[src/rtl/uart_pkg.sv]
// Shared UART definitions: transmitter state encoding, serial line levels
// and an even-parity helper. Used by both the transmit and receive paths.
package uart_pkg;

    // Transmitter frame states. PARITY is only reachable when the parity
    // bit is compiled in (UART_TX_PARITY_EN).
    typedef enum logic [2:0] {
        IDLE   = 3'd0,
        START  = 3'd1,
        DATA   = 3'd2,
        PARITY = 3'd3,
        STOP   = 3'd4
    } tx_state_t;

    // Serial line levels for the idle line, start bit and stop bit.
    localparam logic UART_IDLE_LVL  = 1'b1;
    localparam logic UART_START_LVL = 1'b0;
    localparam logic UART_STOP_LVL  = 1'b1;

    // Even parity over up to eight data bits; narrower words are zero-extended
    // by the caller, which leaves the XOR unchanged.
    function automatic logic even_parity(input logic [7:0] data);
        return ^data;
    endfunction

endpackage

[src/rtl/flex_counter.sv]
// Programmable bit timer. Counts 1..rollover_val while enabled and wraps
// back to 1. A clear restarts the period at 1 so that the cycle following
// the clear is the first cycle of the new period. rollover_flag is high for
// the cycle in which the count equals rollover_val.
module flex_counter #(
    parameter int NUM_CNT_BITS = 4
) (
    input  logic                    clk,
    input  logic                    n_rst,
    input  logic                    clear,
    input  logic                    count_enable,
    input  logic [NUM_CNT_BITS-1:0] rollover_val,
    output logic                    rollover_flag
);

    localparam logic [NUM_CNT_BITS-1:0] CNT_ONE = NUM_CNT_BITS'(1);

    logic [NUM_CNT_BITS-1:0] count_q;
    logic [NUM_CNT_BITS-1:0] count_d;
    logic                    rollover_flag_q;
    logic                    rollover_flag_d;

    // Next count: clear restarts at 1, enable increments with wrap to 1.
    always_comb begin
        count_d = count_q;
        if (clear) begin
            count_d = CNT_ONE;
        end else if (count_enable) begin
            if (count_q == rollover_val) begin
                count_d = CNT_ONE;
            end else begin
                count_d = count_q + CNT_ONE;
            end
        end else begin
            count_d = count_q;
        end
        rollover_flag_d = (count_d == rollover_val);
    end

    // Counter and flag registers, cleared by the asynchronous reset.
    always_ff @(posedge clk or negedge n_rst) begin
        if (!n_rst) begin
            count_q         <= '0;
            rollover_flag_q <= 1'b0;
        end else begin
            count_q         <= count_d;
            rollover_flag_q <= rollover_flag_d;
        end
    end

    assign rollover_flag = rollover_flag_q;

endmodule

[src/rtl/uart_tx_ctrl.sv]
// UART transmitter control path. Serialises one DATA_BITS-wide word per
// accepted request as: start bit, data LSB first, optional even parity bit,
// one stop bit. Each bit lasts CLKS_PER_BIT clocks, timed by flex_counter.
// Optional feature macro: UART_TX_PARITY_EN inserts the even parity bit.
// All outputs are registered; the asynchronous reset forces the line high
// immediately and abandons any frame in progress.
module uart_tx_ctrl
    import uart_pkg::*;
#(
    parameter int CLKS_PER_BIT = 10,
    parameter int DATA_BITS    = 8
) (
    input  logic                 clk,
    input  logic                 n_rst,
    input  logic                 tx_start,
    input  logic [DATA_BITS-1:0] tx_data,
    output logic                 serial_out,
    output logic                 tx_busy,
    output logic                 tx_done
);

    localparam logic [15:0] BIT_CLKS = 16'(CLKS_PER_BIT);
    localparam logic [2:0]  LAST_IDX = 3'(DATA_BITS - 1);

    tx_state_t            state_q;
    tx_state_t            state_d;
    logic [DATA_BITS-1:0] shift_q;
    logic [DATA_BITS-1:0] shift_d;
    logic [2:0]           bit_idx_q;
    logic [2:0]           bit_idx_d;
    logic                 serial_out_q;
    logic                 serial_out_d;
    logic                 tx_busy_q;
    logic                 tx_busy_d;
    logic                 tx_done_q;
    logic                 tx_done_d;
`ifdef UART_TX_PARITY_EN
    logic                 parity_q;
    logic                 parity_d;
`endif

    logic                 accept_s;
    logic                 bit_end_s;

    // Bit timer: runs while a frame is in progress and restarts on accept.
    flex_counter #(
        .NUM_CNT_BITS (16)
    ) u_bit_timer (
        .clk           (clk),
        .n_rst         (n_rst),
        .clear         (accept_s),
        .count_enable  (tx_busy_q),
        .rollover_val  (BIT_CLKS),
        .rollover_flag (bit_end_s)
    );

    // Frame sequencing: next state, shift register, bit index and the
    // next values of the registered line/status outputs.
    always_comb begin
        state_d      = state_q;
        shift_d      = shift_q;
        bit_idx_d    = bit_idx_q;
        serial_out_d = serial_out_q;
        tx_busy_d    = tx_busy_q;
        tx_done_d    = 1'b0;
        accept_s     = 1'b0;
`ifdef UART_TX_PARITY_EN
        parity_d     = parity_q;
`endif
        case (state_q)
            IDLE: begin
                serial_out_d = UART_IDLE_LVL;
                tx_busy_d    = 1'b0;
                if (tx_start) begin
                    // Accepting edge: the start bit goes out from this edge.
                    accept_s     = 1'b1;
                    shift_d      = tx_data;
                    bit_idx_d    = 3'd0;
                    state_d      = START;
                    serial_out_d = UART_START_LVL;
                    tx_busy_d    = 1'b1;
`ifdef UART_TX_PARITY_EN
                    parity_d     = even_parity(8'(tx_data));
`endif
                end else begin
                    state_d = IDLE;
                end
            end
            START: begin
                if (bit_end_s) begin
                    state_d      = DATA;
                    bit_idx_d    = 3'd0;
                    serial_out_d = shift_q[0];
                end else begin
                    state_d = START;
                end
            end
            DATA: begin
                if (bit_end_s) begin
                    shift_d = {1'b0, shift_q[DATA_BITS-1:1]};
                    if (bit_idx_q == LAST_IDX) begin
`ifdef UART_TX_PARITY_EN
                        state_d      = PARITY;
                        serial_out_d = parity_q;
`else
                        state_d      = STOP;
                        serial_out_d = UART_STOP_LVL;
`endif
                    end else begin
                        // The next data bit is the one about to shift into bit 0.
                        bit_idx_d    = bit_idx_q + 3'd1;
                        serial_out_d = shift_q[1];
                    end
                end else begin
                    state_d = DATA;
                end
            end
`ifdef UART_TX_PARITY_EN
            PARITY: begin
                if (bit_end_s) begin
                    state_d      = STOP;
                    serial_out_d = UART_STOP_LVL;
                end else begin
                    state_d = PARITY;
                end
            end
`endif
            STOP: begin
                if (bit_end_s) begin
                    state_d      = IDLE;
                    serial_out_d = UART_IDLE_LVL;
                    tx_busy_d    = 1'b0;
                    tx_done_d    = 1'b1;
                end else begin
                    state_d = STOP;
                end
            end
            default: begin
                // Unreachable encodings recover to a quiet idle line.
                state_d      = IDLE;
                serial_out_d = UART_IDLE_LVL;
                tx_busy_d    = 1'b0;
            end
        endcase
    end

    // State and output registers; reset returns to a quiet, idle line.
    always_ff @(posedge clk or negedge n_rst) begin
        if (!n_rst) begin
            state_q      <= IDLE;
            shift_q      <= '0;
            bit_idx_q    <= 3'd0;
            serial_out_q <= UART_IDLE_LVL;
            tx_busy_q    <= 1'b0;
            tx_done_q    <= 1'b0;
`ifdef UART_TX_PARITY_EN
            parity_q     <= 1'b0;
`endif
        end else begin
            state_q      <= state_d;
            shift_q      <= shift_d;
            bit_idx_q    <= bit_idx_d;
            serial_out_q <= serial_out_d;
            tx_busy_q    <= tx_busy_d;
            tx_done_q    <= tx_done_d;
`ifdef UART_TX_PARITY_EN
            parity_q     <= parity_d;
`endif
        end
    end

    assign serial_out = serial_out_q;
    assign tx_busy    = tx_busy_q;
    assign tx_done    = tx_done_q;

endmodule

[config.mk]
export PLATFORM = ihp-sg13g2
export DESIGN_NAME = uart_tx_ctrl
export DESIGN_NICKNAME = d
export VERILOG_FILES = /design/src/rtl/uart_pkg.sv /design/src/rtl/flex_counter.sv /design/src/rtl/uart_tx_ctrl.sv
export SDC_FILE = /design/constraint.sdc
export NUM_CORES = 1
export LEC_CHECK = 0
export ABC_AREA = 1
export BUFFER_PORTS_ARGS = -buffer_cell sg13g2_buf_2
export CAP_MARGIN = 20
export CORE_ASPECT_RATIO = 1.1
export CORE_MARGIN = 25
export CORE_UTILIZATION = 45
export DETAILED_ROUTE_END_ITERATION = 6
export SLEW_MARGIN = 20
export SYNTH_ARGS = -nofsm -noshare
export SYNTH_HDL_FRONTEND = slang
export SYNTH_HIERARCHICAL = 1
export SYNTH_SLANG_ARGS = --single-unit
[constraint.sdc]
create_clock -name clk -period 2.15 [get_ports clk]
set_input_delay 0 -clock clk [delete_from_list [all_inputs] [get_ports clk]]
set_output_delay 0 -clock clk [all_outputs]
set_load 0.005 [all_outputs]
Word level (Yosys, flattened, before mapping)

Cells that the tools add are included.

$add $sub $neg: 2
Equality and inequality tests: 12
Mux-type cells: 29
Bitwise gates (word level): 1
Reductions and logical operators: 8

Operator list:

| cell                                                                    | count |
|---|---|
| 16-bit two-way mux                                                      | 3 |
| 16-bit by 4-bit == test with 1-bit output, second input constant        | 2 |
| 3-bit two-way mux                                                       | 7 |
| 16-bit by 1-bit adder with 16-bit output, second input constant         | 1 |
| 8-bit two-way mux                                                       | 2 |
| 8-bit case mux with 2 select lines                                      | 1 |
| 3-bit case mux with 4 select lines                                      | 1 |
| 1-bit two-way mux                                                       | 11 |
| 3-bit case mux with 3 select lines                                      | 1 |
| 3-bit == test, second input constant                                    | 2 |
| 2-bit by 1-bit inequality test with 1-bit output, second input constant | 3 |
| 3-bit AND reduction                                                     | 2 |
| 5-bit AND reduction                                                     | 1 |
| 2-bit inequality test, second input constant                            | 2 |
| 1-bit case mux with 4 select lines                                      | 1 |
| 3-bit by 1-bit adder with 3-bit output, second input constant           | 1 |
| 3-bit by 1-bit == test with 1-bit output, second input constant         | 1 |
| 3-bit by 2-bit == test with 1-bit output, second input constant         | 1 |
| 3-bit logical NOT                                                       | 1 |
| 3-bit inequality test, second input constant                            | 1 |
| 1-bit case mux with 3 select lines                                      | 1 |
| 3-bit nonzero test                                                      | 1 |
| 2-bit two-way mux                                                       | 1 |
| 2-bit AND reduction                                                     | 1 |
| 3 further kinds                                                         | 3 |

Register bits: 34
Word-level logic and storage cells: 60

Logic depth before layout (Yosys ltp)

Gate-level depths: netlist (run 1).

Depth after elaboration: 5
Gate-level depth with buffers: 17

By module

Netlist (run 1), hierarchy kept.

Modules (own cells, without submodules):

| module       | instances | cells an instance | area an instance (um^2) | seq. area each (um^2) |
|---|---|---|---|---|
| flex_counter | 1         | 165               | 2248.0                  | 832.8 |
| uart_tx_ctrl | 1         | 107               | 1578.5                  | 832.8 |

Least setup slack after synthesis (run 1)

OpenSTA, ideal clock, no wires.

Path type: reg2reg
Start point: reg tx_busy_q, in the netlist tx_busy
End point: reg u_bit_timer.rollover_flag_q, in the netlist u_bit_timer/rollover_flag
Setup time: 118 ps
Arrival: 1431 ps
Data required time: 2032 ps
Setup slack: 601 ps
Cell stages (with the launch flop): 12
Buffers on the path: 0
Clock period less this slack: 1549 ps
Path through: dfrbpq_1 > nand2_2 > nor3_2 > nand4_1 > nor3_2 > nand3_1 > nor3_2 > nand4_1 > nand2b_1 > nand3_1 > xor2_1 > nor2b_1

Longest elaborated chain between the ends: 3

Ends and longest elaborated chain:

| element                                   | RTL line            | text |
|---|---|---|
| from (decl)                               | uart_tx_ctrl.sv:33  | `logic tx_busy_q;` |
| from (signal assigned)                    | uart_tx_ctrl.sv:164 | `tx_busy_q <= tx_busy_d;` |
| 16-bit two-way mux                        | flex_counter.sv:28  | `end else if (count_enable) begin` |
| 16-bit two-way mux                        | flex_counter.sv:26  | `if (clear) begin` |
| 16-bit by 4-bit == test with 1-bit output | flex_counter.sv:37  | `rollover_flag_d = (count_d == rollover_val);` |
| net u_bit_timer.rollover_flag_d           | flex_counter.sv:21  | `logic rollover_flag_d;` |
| to (signal assigned)                      | flex_counter.sv:47  | `rollover_flag_q <= rollover_flag_d;` |
| to (decl)                                 | flex_counter.sv:20  | `logic rollover_flag_q;` |

The timed path passes the listed nets, and every way through them passes these cells.
A chain may end at the register's enable or synchronous reset.

Final worst setup path (run 1)

Ends and elaborated chain as after synthesis.

==> flow_metrics.env, run 1 <==
export IMPL_drt_total_wl_um=6079
export IMPL_die_h_um=146.7
export IMPL_ios=14
export IMPL_post_place_ws_ns=0.3347
export IMPL_htree_levels=3
export IMPL_setup_viol=0
export IMPL_synth_comb_area_leader="simple AND/OR/NAND/NOR gates"
export IMPL_clock_fmax_mhz=540.0
export IMPL_postRouteAntennaNets=0
export IMPL_hold_ws_ns=0.02738
export IMPL_grt_total_usage_pct=4.438
export IMPL_synthMuxAreaShare_pct=0
export IMPL_ctsHoldBuffers=3
export IMPL_seq_area_frac_synth_pct=43.53
export IMPL_finalWorstSetupSlack_ns=0.2982
export IMPL_cts_resized=0
export IMPL_p_leak_nw=252.6
export IMPL_drv_fanout=0
export IMPL_grt_pass1_vias=1831
export IMPL_hold_viol=0
export IMPL_die_area_sq_um=20230
export IMPL_skew_ns=0.004887
export IMPL_stdcell_count=346
export IMPL_die_width_um=137.9
export IMPL_drt_pass1_iter_count=4
export IMPL_maxSlewHeadroom_pct=86.78
export IMPL_clockBufferDepth=2
export IMPL_syn_to_final_growth_pct=16.17
export IMPL_required_ns=2.26
export IMPL_rsz0062_at_grt="false"
export IMPL_tightest_slew_ns=0.3314
export IMPL_yosys_area_share_simple_pct=31.91
export IMPL_hp_class="primary input to register"
export IMPL_power_frac_seq_pct=59.9
export IMPL_syn_avg_cell_area_sq_um=14.07
export IMPL_antenna_found_initial=0
export IMPL_p_int_mw=1.362
export IMPL_drv_cap=0
export IMPL_place_congestion=0.4926
export IMPL_switching_power_mw=0.4406
export IMPL_p_per_area_nw_per_um2=405.5
export IMPL_cts_buffers=9
export IMPL_antenna_cells=0
export IMPL_n_tap_cell=0
export IMPL_clkLatencyLatePin_ns=0.23
export IMPL_cts_sinks=34
export IMPL_critical_path_class="register to register"
export IMPL_synth_xor_area_share_pct=11.00
export IMPL_cts_tree="done"
export IMPL_grt_overflow=0
export IMPL_cts_root_buf="buf_4"
export IMPL_grt_max_degree=9
export IMPL_synth_distinct_cells=24
export IMPL_syn_area_sq_um=3827
export IMPL_fin_crit_sh_pct=86.13
export IMPL_initial_core_util_pct=46.35
export IMPL_yosysWarnings=4
export IMPL_comb_power_share_pct=22.4
export IMPL_dp_cells=328
export IMPL_first_iter_violations=107
export IMPL_vias_per_cell=5.127
export IMPL_p_clk_share_pct=17.7
export IMPL_ir_drop_mv=3.686
export IMPL_fp_coreArea_sq_um=8256
export IMPL_slew_viol_final=0
export IMPL_cp_start_kind="register"
export IMPL_place_hpwl_um=4818
export IMPL_via_count=1774
export IMPL_synth_cells=272
export IMPL_totalPowerFinal_mw=1.802
export IMPL_row_count=25
export IMPL_nets=353
export IMPL_grt_pass1_wl_um=10250
export IMPL_wl_per_cell_um=17.57
export IMPL_route_detailed_drc=0
export IMPL_p_sw_share_pct=24.45
export IMPL_critical_path_peak_fanout=6
export IMPL_synth_seq_cells=34
export IMPL_crit_arrival_ns=1.96
export IMPL_drive_gt1_share_pct=10.12
export IMPL_run_status="finished, final reports clean"
export IMPL_path_clk_slew_ns=0.04
export IMPL_portBuffers=13
export IMPL_postCtsSetupBuffers=0
export IMPL_period_minus_slack_ns=1.852
export IMPL_synth_compound_area_share_pct=7.302
export IMPL_end_kind="register"
export IMPL_tns_ns=0
## placed cells by master, fill, tap and decap left out, types with 3 or more instances in the layout
cell,Yosys,layout
o21ai_1,15,15
nand3_1,26,26
nor2_1,27,27
nor2b_1,10,10
nor3_1,6,6
nand2_1,44,44
a21oi_1,11,11
nor3_2,6,6
xor2_1,10,10
nand2_2,3,3
tiehi,1,5
xnor2_1,19,19
a21oi_2,3,3
buf_2,0,13
nand2b_1,12,12
tielo,1,34
inv_1,33,39
buf_1,1,9
nand4_1,5,5
dlygate4sd3_1,0,3
buf_4,1,9
dfrbpq_1,34,34
## worst max-delay path, cell delays in order, from the launching register on
cell and delay, ns:
dfrbpq_1 0.26, nand3_1 0.17, nor3_2 0.14, nand4_1 0.25
nor3_2 0.15, nand4_1 0.21, nor3_2 0.14, nand3_1 0.10
nand3_1 0.09, xor2_1 0.12, nor2b_1 0.10
## state kept, by name, indices dropped and copies added, names as in the netlist
register and count:
bit_idx_q 3, serial_out 1, shift_q 8, state_q 3, tx_busy 1, tx_done 1
u_bit_timer/count_q 16, u_bit_timer/rollover_flag 1
## area by class of cell
type | instances | area (sq um)
Multi-Input combinational cell | 200 | 1921
Inverter | 33 | 179.6
Sequential cell | 34 | 1666
Clock inverter | 6 | 32.66
Clock buffer | 9 | 130.6
Tie cell | 39 | 283.0
Timing Repair Buffer | 25 | 232.2
Fill cell | 491 | 3810
## worst paths after layout
check | startpoint | endpoint | depth (start not counted) | slack [ns]
setup / recovery | tx_busy | u_bit_timer/rollover_flag | 10 | 0.30
hold / removal | tx_data[6] | shift_q[6] | 3 | 0.03
setup reg to reg | tx_busy | u_bit_timer/rollover_flag | 10 | 0.30
hold reg to reg | u_bit_timer/rollover_flag | state_q[0] | 1 | 0.29
max in group asynchronous | n_rst | shift_q[1] | 4 | 1.27
min in group asynchronous | n_rst | u_bit_timer/count_q[8] | 2 | 0.35
## cell usage after synthesis
master / count / area share, %
and2_1: 1 / 0.24
dfrbpq_1: 34 / 44
nor4_1: 1 / 0.28
xor2_1: 10 / 3.8
nand3_1: 26 / 6.2
nand4_1: 5 / 1.4
nand2_1: 44 / 8.3
nand2b_1: 12 / 2.8
nor2_2: 1 / 0.28
tielo: 1 / 0.19
nand2_2: 3 / 0.85
buf_8: 1 / 0.62
a21oi_1: 11 / 2.6
nor2_1: 27 / 5.1
nor3_1: 6 / 1.4
xnor2_1: 19 / 7.2
tiehi: 1 / 0.19
a21oi_2: 3 / 1.1
buf_4: 1 / 0.38
inv_1: 33 / 4.7
nor2b_1: 10 / 2.4
o21ai_1: 15 / 3.6
nor3_2: 6 / 2.6
buf_1: 1 / 0.19
## routing by layer
metal	global-route usage (%)	routed length (um)	vias up
Metal5	0	0	-
Metal4	0.4029	175	0
Metal3	6.591	2671	33
Metal2	11.37	3231	741
Metal1	-	-	1000
## cells by family (layout without fill, tap and decap cells)
logic type,Yosys count,in the layout
buffers and inverters,36,73
AND/OR/NAND/NOR,142,142
other,2,39
flip-flops,34,34
XOR/XNOR,29,29
AO/OA/AOI/OAI,29,29
## per-stage QoR
step	util [%]	cell area [sq um]
after global routing	53.85	4445
after CTS	53.85	4445
after global placement	51.27	4233
after detailed placement	51.27	4233
final	53.85	4445
after floorplan	-	4095
## power by group through the flow
stage / registers (mW) / clock network, mW / logic [mW]
CTS: 1.08 / 0.325 / 0.406
global route: 1.09 / 0.356 / 0.463
floorplan: 1.07 / 0 / 0.322
detailed placement: 1.09 / 0 / 0.400
global placement: 1.09 / 0 / 0.397
finish: 1.08 / 0.319 / 0.404
Power figures use the tool's default switching activity.
==> inputs of run 2 (changes only) <==
==> constraint.sdc (replaced) <==
create_clock -name clk -period 2.2 [get_ports clk]
set_input_delay 0 -clock clk [delete_from_list [all_inputs] [get_ports clk]]
set_output_delay 0 -clock clk [all_outputs]
set_load 0.005 [all_outputs]
==> flow_metrics.env, run 2 (same netlist as run 1, synthesis figures left out) <==
export IMPL_hp_class="primary input to register"
export IMPL_skew_ns=0.006276
export IMPL_p_int_mw=1.331
export IMPL_cts_resized=0
export IMPL_clockBufferDepth=2
export IMPL_clkLatencyLatePin_ns=0.22
export IMPL_top_regs="u_bit_timer/count_q (16), shift_q (8)"
export IMPL_path_clk_slew_ns=0.04
export IMPL_period_minus_slack_ns=1.887
export IMPL_cts_sinks=34
export IMPL_dr_max_layer_used="Metal5"
export IMPL_crit_arrival_ns=2.00
export IMPL_worstPathCellList="nand2_2 > nor3_2 > nand4_1 > nor3_2 > nand3_1 > nor3_2 > nand4_1 > nand2b_1 > nand3_1 > xor2_1 > nor2b_1"
export IMPL_place_hpwl_um=4813
export IMPL_drt_pass1_iter_count=4
export IMPL_postRouteAntennaNets=0
export IMPL_drt_total_wl_um=6136
export IMPL_tightest_slew_ns=0.3356
export IMPL_drive_gt1_share_pct=10.12
export IMPL_route_detailed_drc=0
export IMPL_layout_commonest_cell="nand2_1"
export IMPL_final_cell_mix="44 x nand2_1, 39 x inv_1, 34 x dfrbpq_1, 34 x tielo, 27 x nor2_1"
export IMPL_comb_power_share_pct=22.6
export IMPL_hold_viol=0
export IMPL_totalPowerFinal_mw=1.763
export IMPL_vias_per_cell=5.107
export IMPL_cts_root_buf="buf_4"
export IMPL_initial_core_util_pct=46.35
export IMPL_htree_levels=3
export IMPL_ios=14
export IMPL_grt_max_degree=9
export IMPL_grt_total_usage_pct=4.530
export IMPL_clock_fmax_mhz=530.0
export IMPL_run_status="finished, final reports clean"
export IMPL_fin_crit_sh_pct=85.77
export IMPL_grt_pass1_vias=1815
export IMPL_cts_tree="done"
export IMPL_portBuffers=13
export IMPL_rsz0062_at_grt="false"
export IMPL_die_area_sq_um=20230
export IMPL_p_leak_nw=253.0
export IMPL_hold_ws_ns=0.02332
export IMPL_setup_viol=0
export IMPL_ir_drop_mv=6.236
export IMPL_post_place_ws_ns=0.3828
export IMPL_maxSlewHeadroom_pct=86.61
export IMPL_wl_per_cell_um=17.73
export IMPL_required_ns=2.31
export IMPL_finalWorstSetupSlack_ns=0.3131
export IMPL_cpMostUsedCell="nor3_2"
export IMPL_drv_cap=0
export IMPL_critPathSlowestCell="dfrbpq_1"
export IMPL_wl_metal2_um=3240
export IMPL_p_clk_share_pct=17.5
export IMPL_end_kind="register"
export IMPL_crit_family="simple AND/OR/NAND/NOR gates"
export IMPL_cp_slowest_stage_delay_ns=0.27
export IMPL_switching_power_mw=0.4325
export IMPL_wl_metal3_um=2693
export IMPL_syn_to_final_growth_pct=16.17
export IMPL_top_register="u_bit_timer/count_q"
export IMPL_die_h_um=146.7
export IMPL_cp_start_kind="register"
export IMPL_slew_viol_final=0
export IMPL_cts_buffers=9
export IMPL_crit_buf_inv=0
export IMPL_critical_path_class="register to register"
export IMPL_p_sw_share_pct=24.53
export IMPL_critical_path_peak_fanout=6
export IMPL_fp_coreArea_sq_um=8256
export IMPL_n_tap_cell=0
export IMPL_place_congestion=0.4927
export IMPL_antenna_found_initial=0
export IMPL_antenna_cells=0
export IMPL_first_iter_violations=93
export IMPL_nets=353
export IMPL_die_width_um=137.9
export IMPL_metal4_wirelength_um=199
export IMPL_largest_register_ffs=16
export IMPL_row_count=25
export IMPL_grt_overflow=0
export IMPL_via_count=1767
export IMPL_p_per_area_nw_per_um2=396.7
export IMPL_grt_pass1_wl_um=10410
export IMPL_tns_ns=0
export IMPL_drv_fanout=0
export IMPL_power_frac_seq_pct=59.9
## run 2: cell counts in the layout (fill, tap and decap cells not counted)
Identical to the previous run, type by type.
## run 2: cell type report
class | instances | area [sq um]
Fill cell | 486 | 3810
Multi-Input combinational cell | 200 | 1921
Sequential cell | 34 | 1666
Tie cell | 39 | 283.0
Timing Repair Buffer | 25 | 232.2
Inverter | 33 | 179.6
Clock buffer | 9 | 130.6
Clock inverter | 6 | 32.66
## run 2: worst paths after layout
check	endpoint	slack, ns	cells after the start	start
worst max-delay path	u_bit_timer/rollover_flag	0.31	11	tx_busy
worst min-delay path	shift_q[6]	0.02	3	tx_data[6]
worst max register to register	u_bit_timer/rollover_flag	0.31	11	tx_busy
worst min register to register	state_q[0]	0.29	1	u_bit_timer/rollover_flag
max in group asynchronous	shift_q[1]	1.32	4	n_rst
min in group asynchronous	u_bit_timer/count_q[8]	0.36	2	n_rst
## run 2: stage by stage
stage               utilization, %  cell area (sq um)  cells
finish                       53.85               4445    346
global route                 53.85               4445    346
CTS                          53.85               4445    346
detailed placement           51.27               4233    328
global placement             51.27               4233    328
floorplan                        -               4095    309
## run 2: layer usage
layer	vias up	global-route usage, %
Metal2	736	11.68
Metal5	-	0
Metal4	2	0.3581
Metal1	999	-
Metal3	30	6.711
## run 2: power groups by stage
stage          clock network (mW)  logic (mW)  registers, mW
6_report                    0.308       0.398           1.06
5_1_grt                     0.349       0.455           1.07
4_1_cts                     0.319       0.397           1.06
3_5_place_dp                    0       0.389           1.07
3_3_place_gp                    0       0.388           1.06
2_1_floorplan                   0       0.315           1.05
## run 2: tightest hold or removal path, cell delays in order
cell	delay, ns
buf_2	0.06
o21ai_1	0.09
a21oi_1	0.06
## run 2: repair_timing
item / 4_1_cts / 5_1_grt
hold endpoints to repair: 6 / 0
setup buffers: 0 / 0
hold buffers: 3 / 0
==> inputs of run 3 (changes only) <==
--- a/config.mk
+++ b/config.mk
@@ -6,12 +6,13 @@
 export NUM_CORES = 1
 export LEC_CHECK = 0
 export ABC_AREA = 1
-export BUFFER_PORTS_ARGS = -buffer_cell sg13g2_buf_2
+export BUFFER_PORTS_ARGS = -buffer_cell sg13g2_buf_4
 export CAP_MARGIN = 20
 export CORE_ASPECT_RATIO = 1.1
 export CORE_MARGIN = 25
 export CORE_UTILIZATION = 45
 export DETAILED_ROUTE_END_ITERATION = 6
+export GPL_TIMING_DRIVEN = 1
 export SLEW_MARGIN = 20
 export SYNTH_ARGS = -nofsm -noshare
 export SYNTH_HDL_FRONTEND = slang
==> constraint.sdc (replaced) <==
create_clock -name clk -period 1.8 [get_ports clk]
set_input_delay 0 -clock clk [delete_from_list [all_inputs] [get_ports clk]]
set_output_delay 0 -clock clk [all_outputs]
set_load 0.005 [all_outputs]
==> flow_metrics.env, run 3 (same netlist as run 1, synthesis figures left out) <==
export IMPL_run_status="finished, final reports clean"
export IMPL_syn_to_final_growth_pct=23.19
export IMPL_ios=14
export IMPL_antenna_found_initial=0
export IMPL_maxSlewHeadroom_pct=86.10
export IMPL_cp_slowest_stage_delay_ns=0.22
export IMPL_cpMostUsedCell="nor3_2"
export IMPL_cts_root_buf="buf_4"
export IMPL_crit_arrival_ns=1.86
export IMPL_required_ns=1.92
export IMPL_rrSetupSlack_ns=0.06
export IMPL_rr_endpoint="u_bit_timer/rollover_flag"
export IMPL_hp_class="primary input to register"
export IMPL_wl_metal2_um=3396
export IMPL_critPathSlowestCell="nand4_1"
export IMPL_rsz0062_at_grt="true"
export IMPL_crit_family="simple AND/OR/NAND/NOR gates"
export IMPL_die_h_um=146.7
export IMPL_cts_sinks=34
export IMPL_cp_depth=11
export IMPL_top_register="u_bit_timer/count_q"
export IMPL_die_area_sq_um=20230
export IMPL_nFillCells=500
export IMPL_grt_pass1_wl_um=10560
export IMPL_place_hpwl_um=4911
export IMPL_regArea_sq_um=1673
export IMPL_p_per_area_nw_per_um2=469.1
export IMPL_wl_metal3_um=2856
export IMPL_post_place_ws_ns=0.08948
export IMPL_min_from="tx_data[6]"
export IMPL_wl_per_cell_um=17.31
export IMPL_crit_start="u_bit_timer/count_q[0]"
export IMPL_dp_cells=335
export IMPL_drv_cap=0
export IMPL_skew_ns=0.003673
export IMPL_fin_util_pct=57.10
export IMPL_cp_start_kind="register"
export IMPL_holdPathEnd="shift_q[6]"
export IMPL_largest_register_ffs=16
export IMPL_p_leak_nw=236.8
export IMPL_cts_buffers=9
export IMPL_slew_viol_final=0
export IMPL_path_clk_slew_ns=0.04
export IMPL_drv_fanout=0
export IMPL_layout_commonest_cell="nand2_1"
export IMPL_metal4_wirelength_um=118
export IMPL_dr_max_layer_used="Metal4"
export IMPL_worstReg2RegStart="u_bit_timer/count_q[0]"
export IMPL_drt_total_wl_um=6371
export IMPL_portBuffers=13
export IMPL_grt_total_usage_pct=4.569
export IMPL_n_tap_cell=0
export IMPL_grt_max_degree=9
export IMPL_min_delay_path_depth=3
export IMPL_cts_tree="done"
export IMPL_drt_pass1_iter_count=4
export IMPL_hold_viol=0
export IMPL_fp_coreArea_sq_um=8256
export IMPL_crit_buf_inv=0
export IMPL_r2r_cells=11
export IMPL_clockBufferDepth=2
export IMPL_drive_gt1_share_pct=12.50
export IMPL_clkLatencyLatePin_ns=0.23
export IMPL_antenna_cells=0
export IMPL_end_kind="register"
export IMPL_initial_core_util_pct=46.35
export IMPL_setup_viol=0
export IMPL_ir_drop_mv=6.621
export IMPL_tns_ns=0
export IMPL_die_width_um=137.9
export IMPL_multi_input_area_sq_um=1950
export IMPL_grt_pass1_vias=1876
export IMPL_totalPowerFinal_mw=2.211
export IMPL_finalWorstSetupSlack_ns=0.06053
export IMPL_first_iter_violations=120
export IMPL_route_detailed_drc=0
export IMPL_postRouteAntennaNets=0
export IMPL_critical_path_peak_fanout=4
export IMPL_top_regs="u_bit_timer/count_q (16), shift_q (8)"
export IMPL_via_count=1858
export IMPL_final_cell_mix="42 x nand2_1, 39 x inv_1, 34 x tielo"
export IMPL_worstPathCellList="nand2_2 > nor3_2 > nand4_1 > nor3_2 > nand3_1 > nor3_2 > nand4_1 > nand2b_1 > nand3_1 > xor2_1 > nor2b_1"
export IMPL_clock_fmax_mhz=574.9
export IMPL_htree_levels=3
export IMPL_vias_per_cell=5.049
export IMPL_period_minus_slack_ns=1.739
export IMPL_tightest_slew_ns=0.3484
export IMPL_critical_path_class="register to register"
export IMPL_row_count=25
export IMPL_fin_crit_sh_pct=96.64
export IMPL_nets=375
export IMPL_stdcell_count=368
export IMPL_place_congestion=0.4847
export IMPL_grt_overflow=0
run 3: cell types whose count changed in the layout (fill, tap and decap cells not counted), moves of 2 or more:
cell | before | now
buf_1 | 9 | 30
buf_2 | 13 | 1
buf_4 | 9 | 22
dfrbpq_1 | 34 | 30
dfrbpq_2 | 0 | 4
nand2_1 | 44 | 42
nand2_2 | 3 | 5
run 3: tightest hold or removal path, stage by stage:
cell,delay [ns]
buf_4,0.06
o21ai_1,0.10
a21oi_1,0.06
run 3: where the power goes:
part | switching, mW | internal [mW]
combinational | 0.275 | 0.270
sequential | 0.0803 | 1.21
clock | 0.186 | 0.193
total | 0.541 | 1.67
run 3: repair_timing:
| item | 4_1_cts | 5_1_grt |
|---|---|---|
| hold buffers | 3 | 0 |
| resized for setup | 0 | 10 |
| endpoints found under the hold margin | 7 | 0 |
| setup buffers | 0 | 15 |
| endpoints found under the setup margin | 0 | 2 |
run 3: worst max-delay path by stage:
stage,to,slack (ns)
3_5_place_dp,u_bit_timer/rollover_flag,0.09
5_1_grt,u_bit_timer/rollover_flag,-0.07
2_1_floorplan,u_bit_timer/rollover_flag,0.25
4_1_cts,u_bit_timer/rollover_flag,0.07
3_3_place_gp,u_bit_timer/rollover_flag,0.14
6_report,u_bit_timer/rollover_flag,0.06
run 3: layout make-up:
cell class              instances  share of cell area [%]
tie cells                      39                   6.005
flip-flops and latches         34                   35.49
multi-input cells             200                   41.38
repair buffers                 47                   9.854
clock buffers                   9                   2.771
clock inverters                 6                  0.6928
inverters                      33                   3.811
run 3: through the flow:
step / area [sq um] / hold WS [ns]
finish: 4714 / 0.02179
global route: 4714 / 0.001628
CTS: 4569 / 0.01468
detailed placement: 4356 / 0.1787
global placement: 4356 / 0.1775
floorplan: 4095 / 0.09701
run 3: routing by layer:
metal / vias to the layer above / GRT usage (%)
Metal5: - / 0
Metal3: 22 / 7.484
Metal2: 791 / 11.06
Metal1: 1045 / -
Metal4: 0 / 0.1567
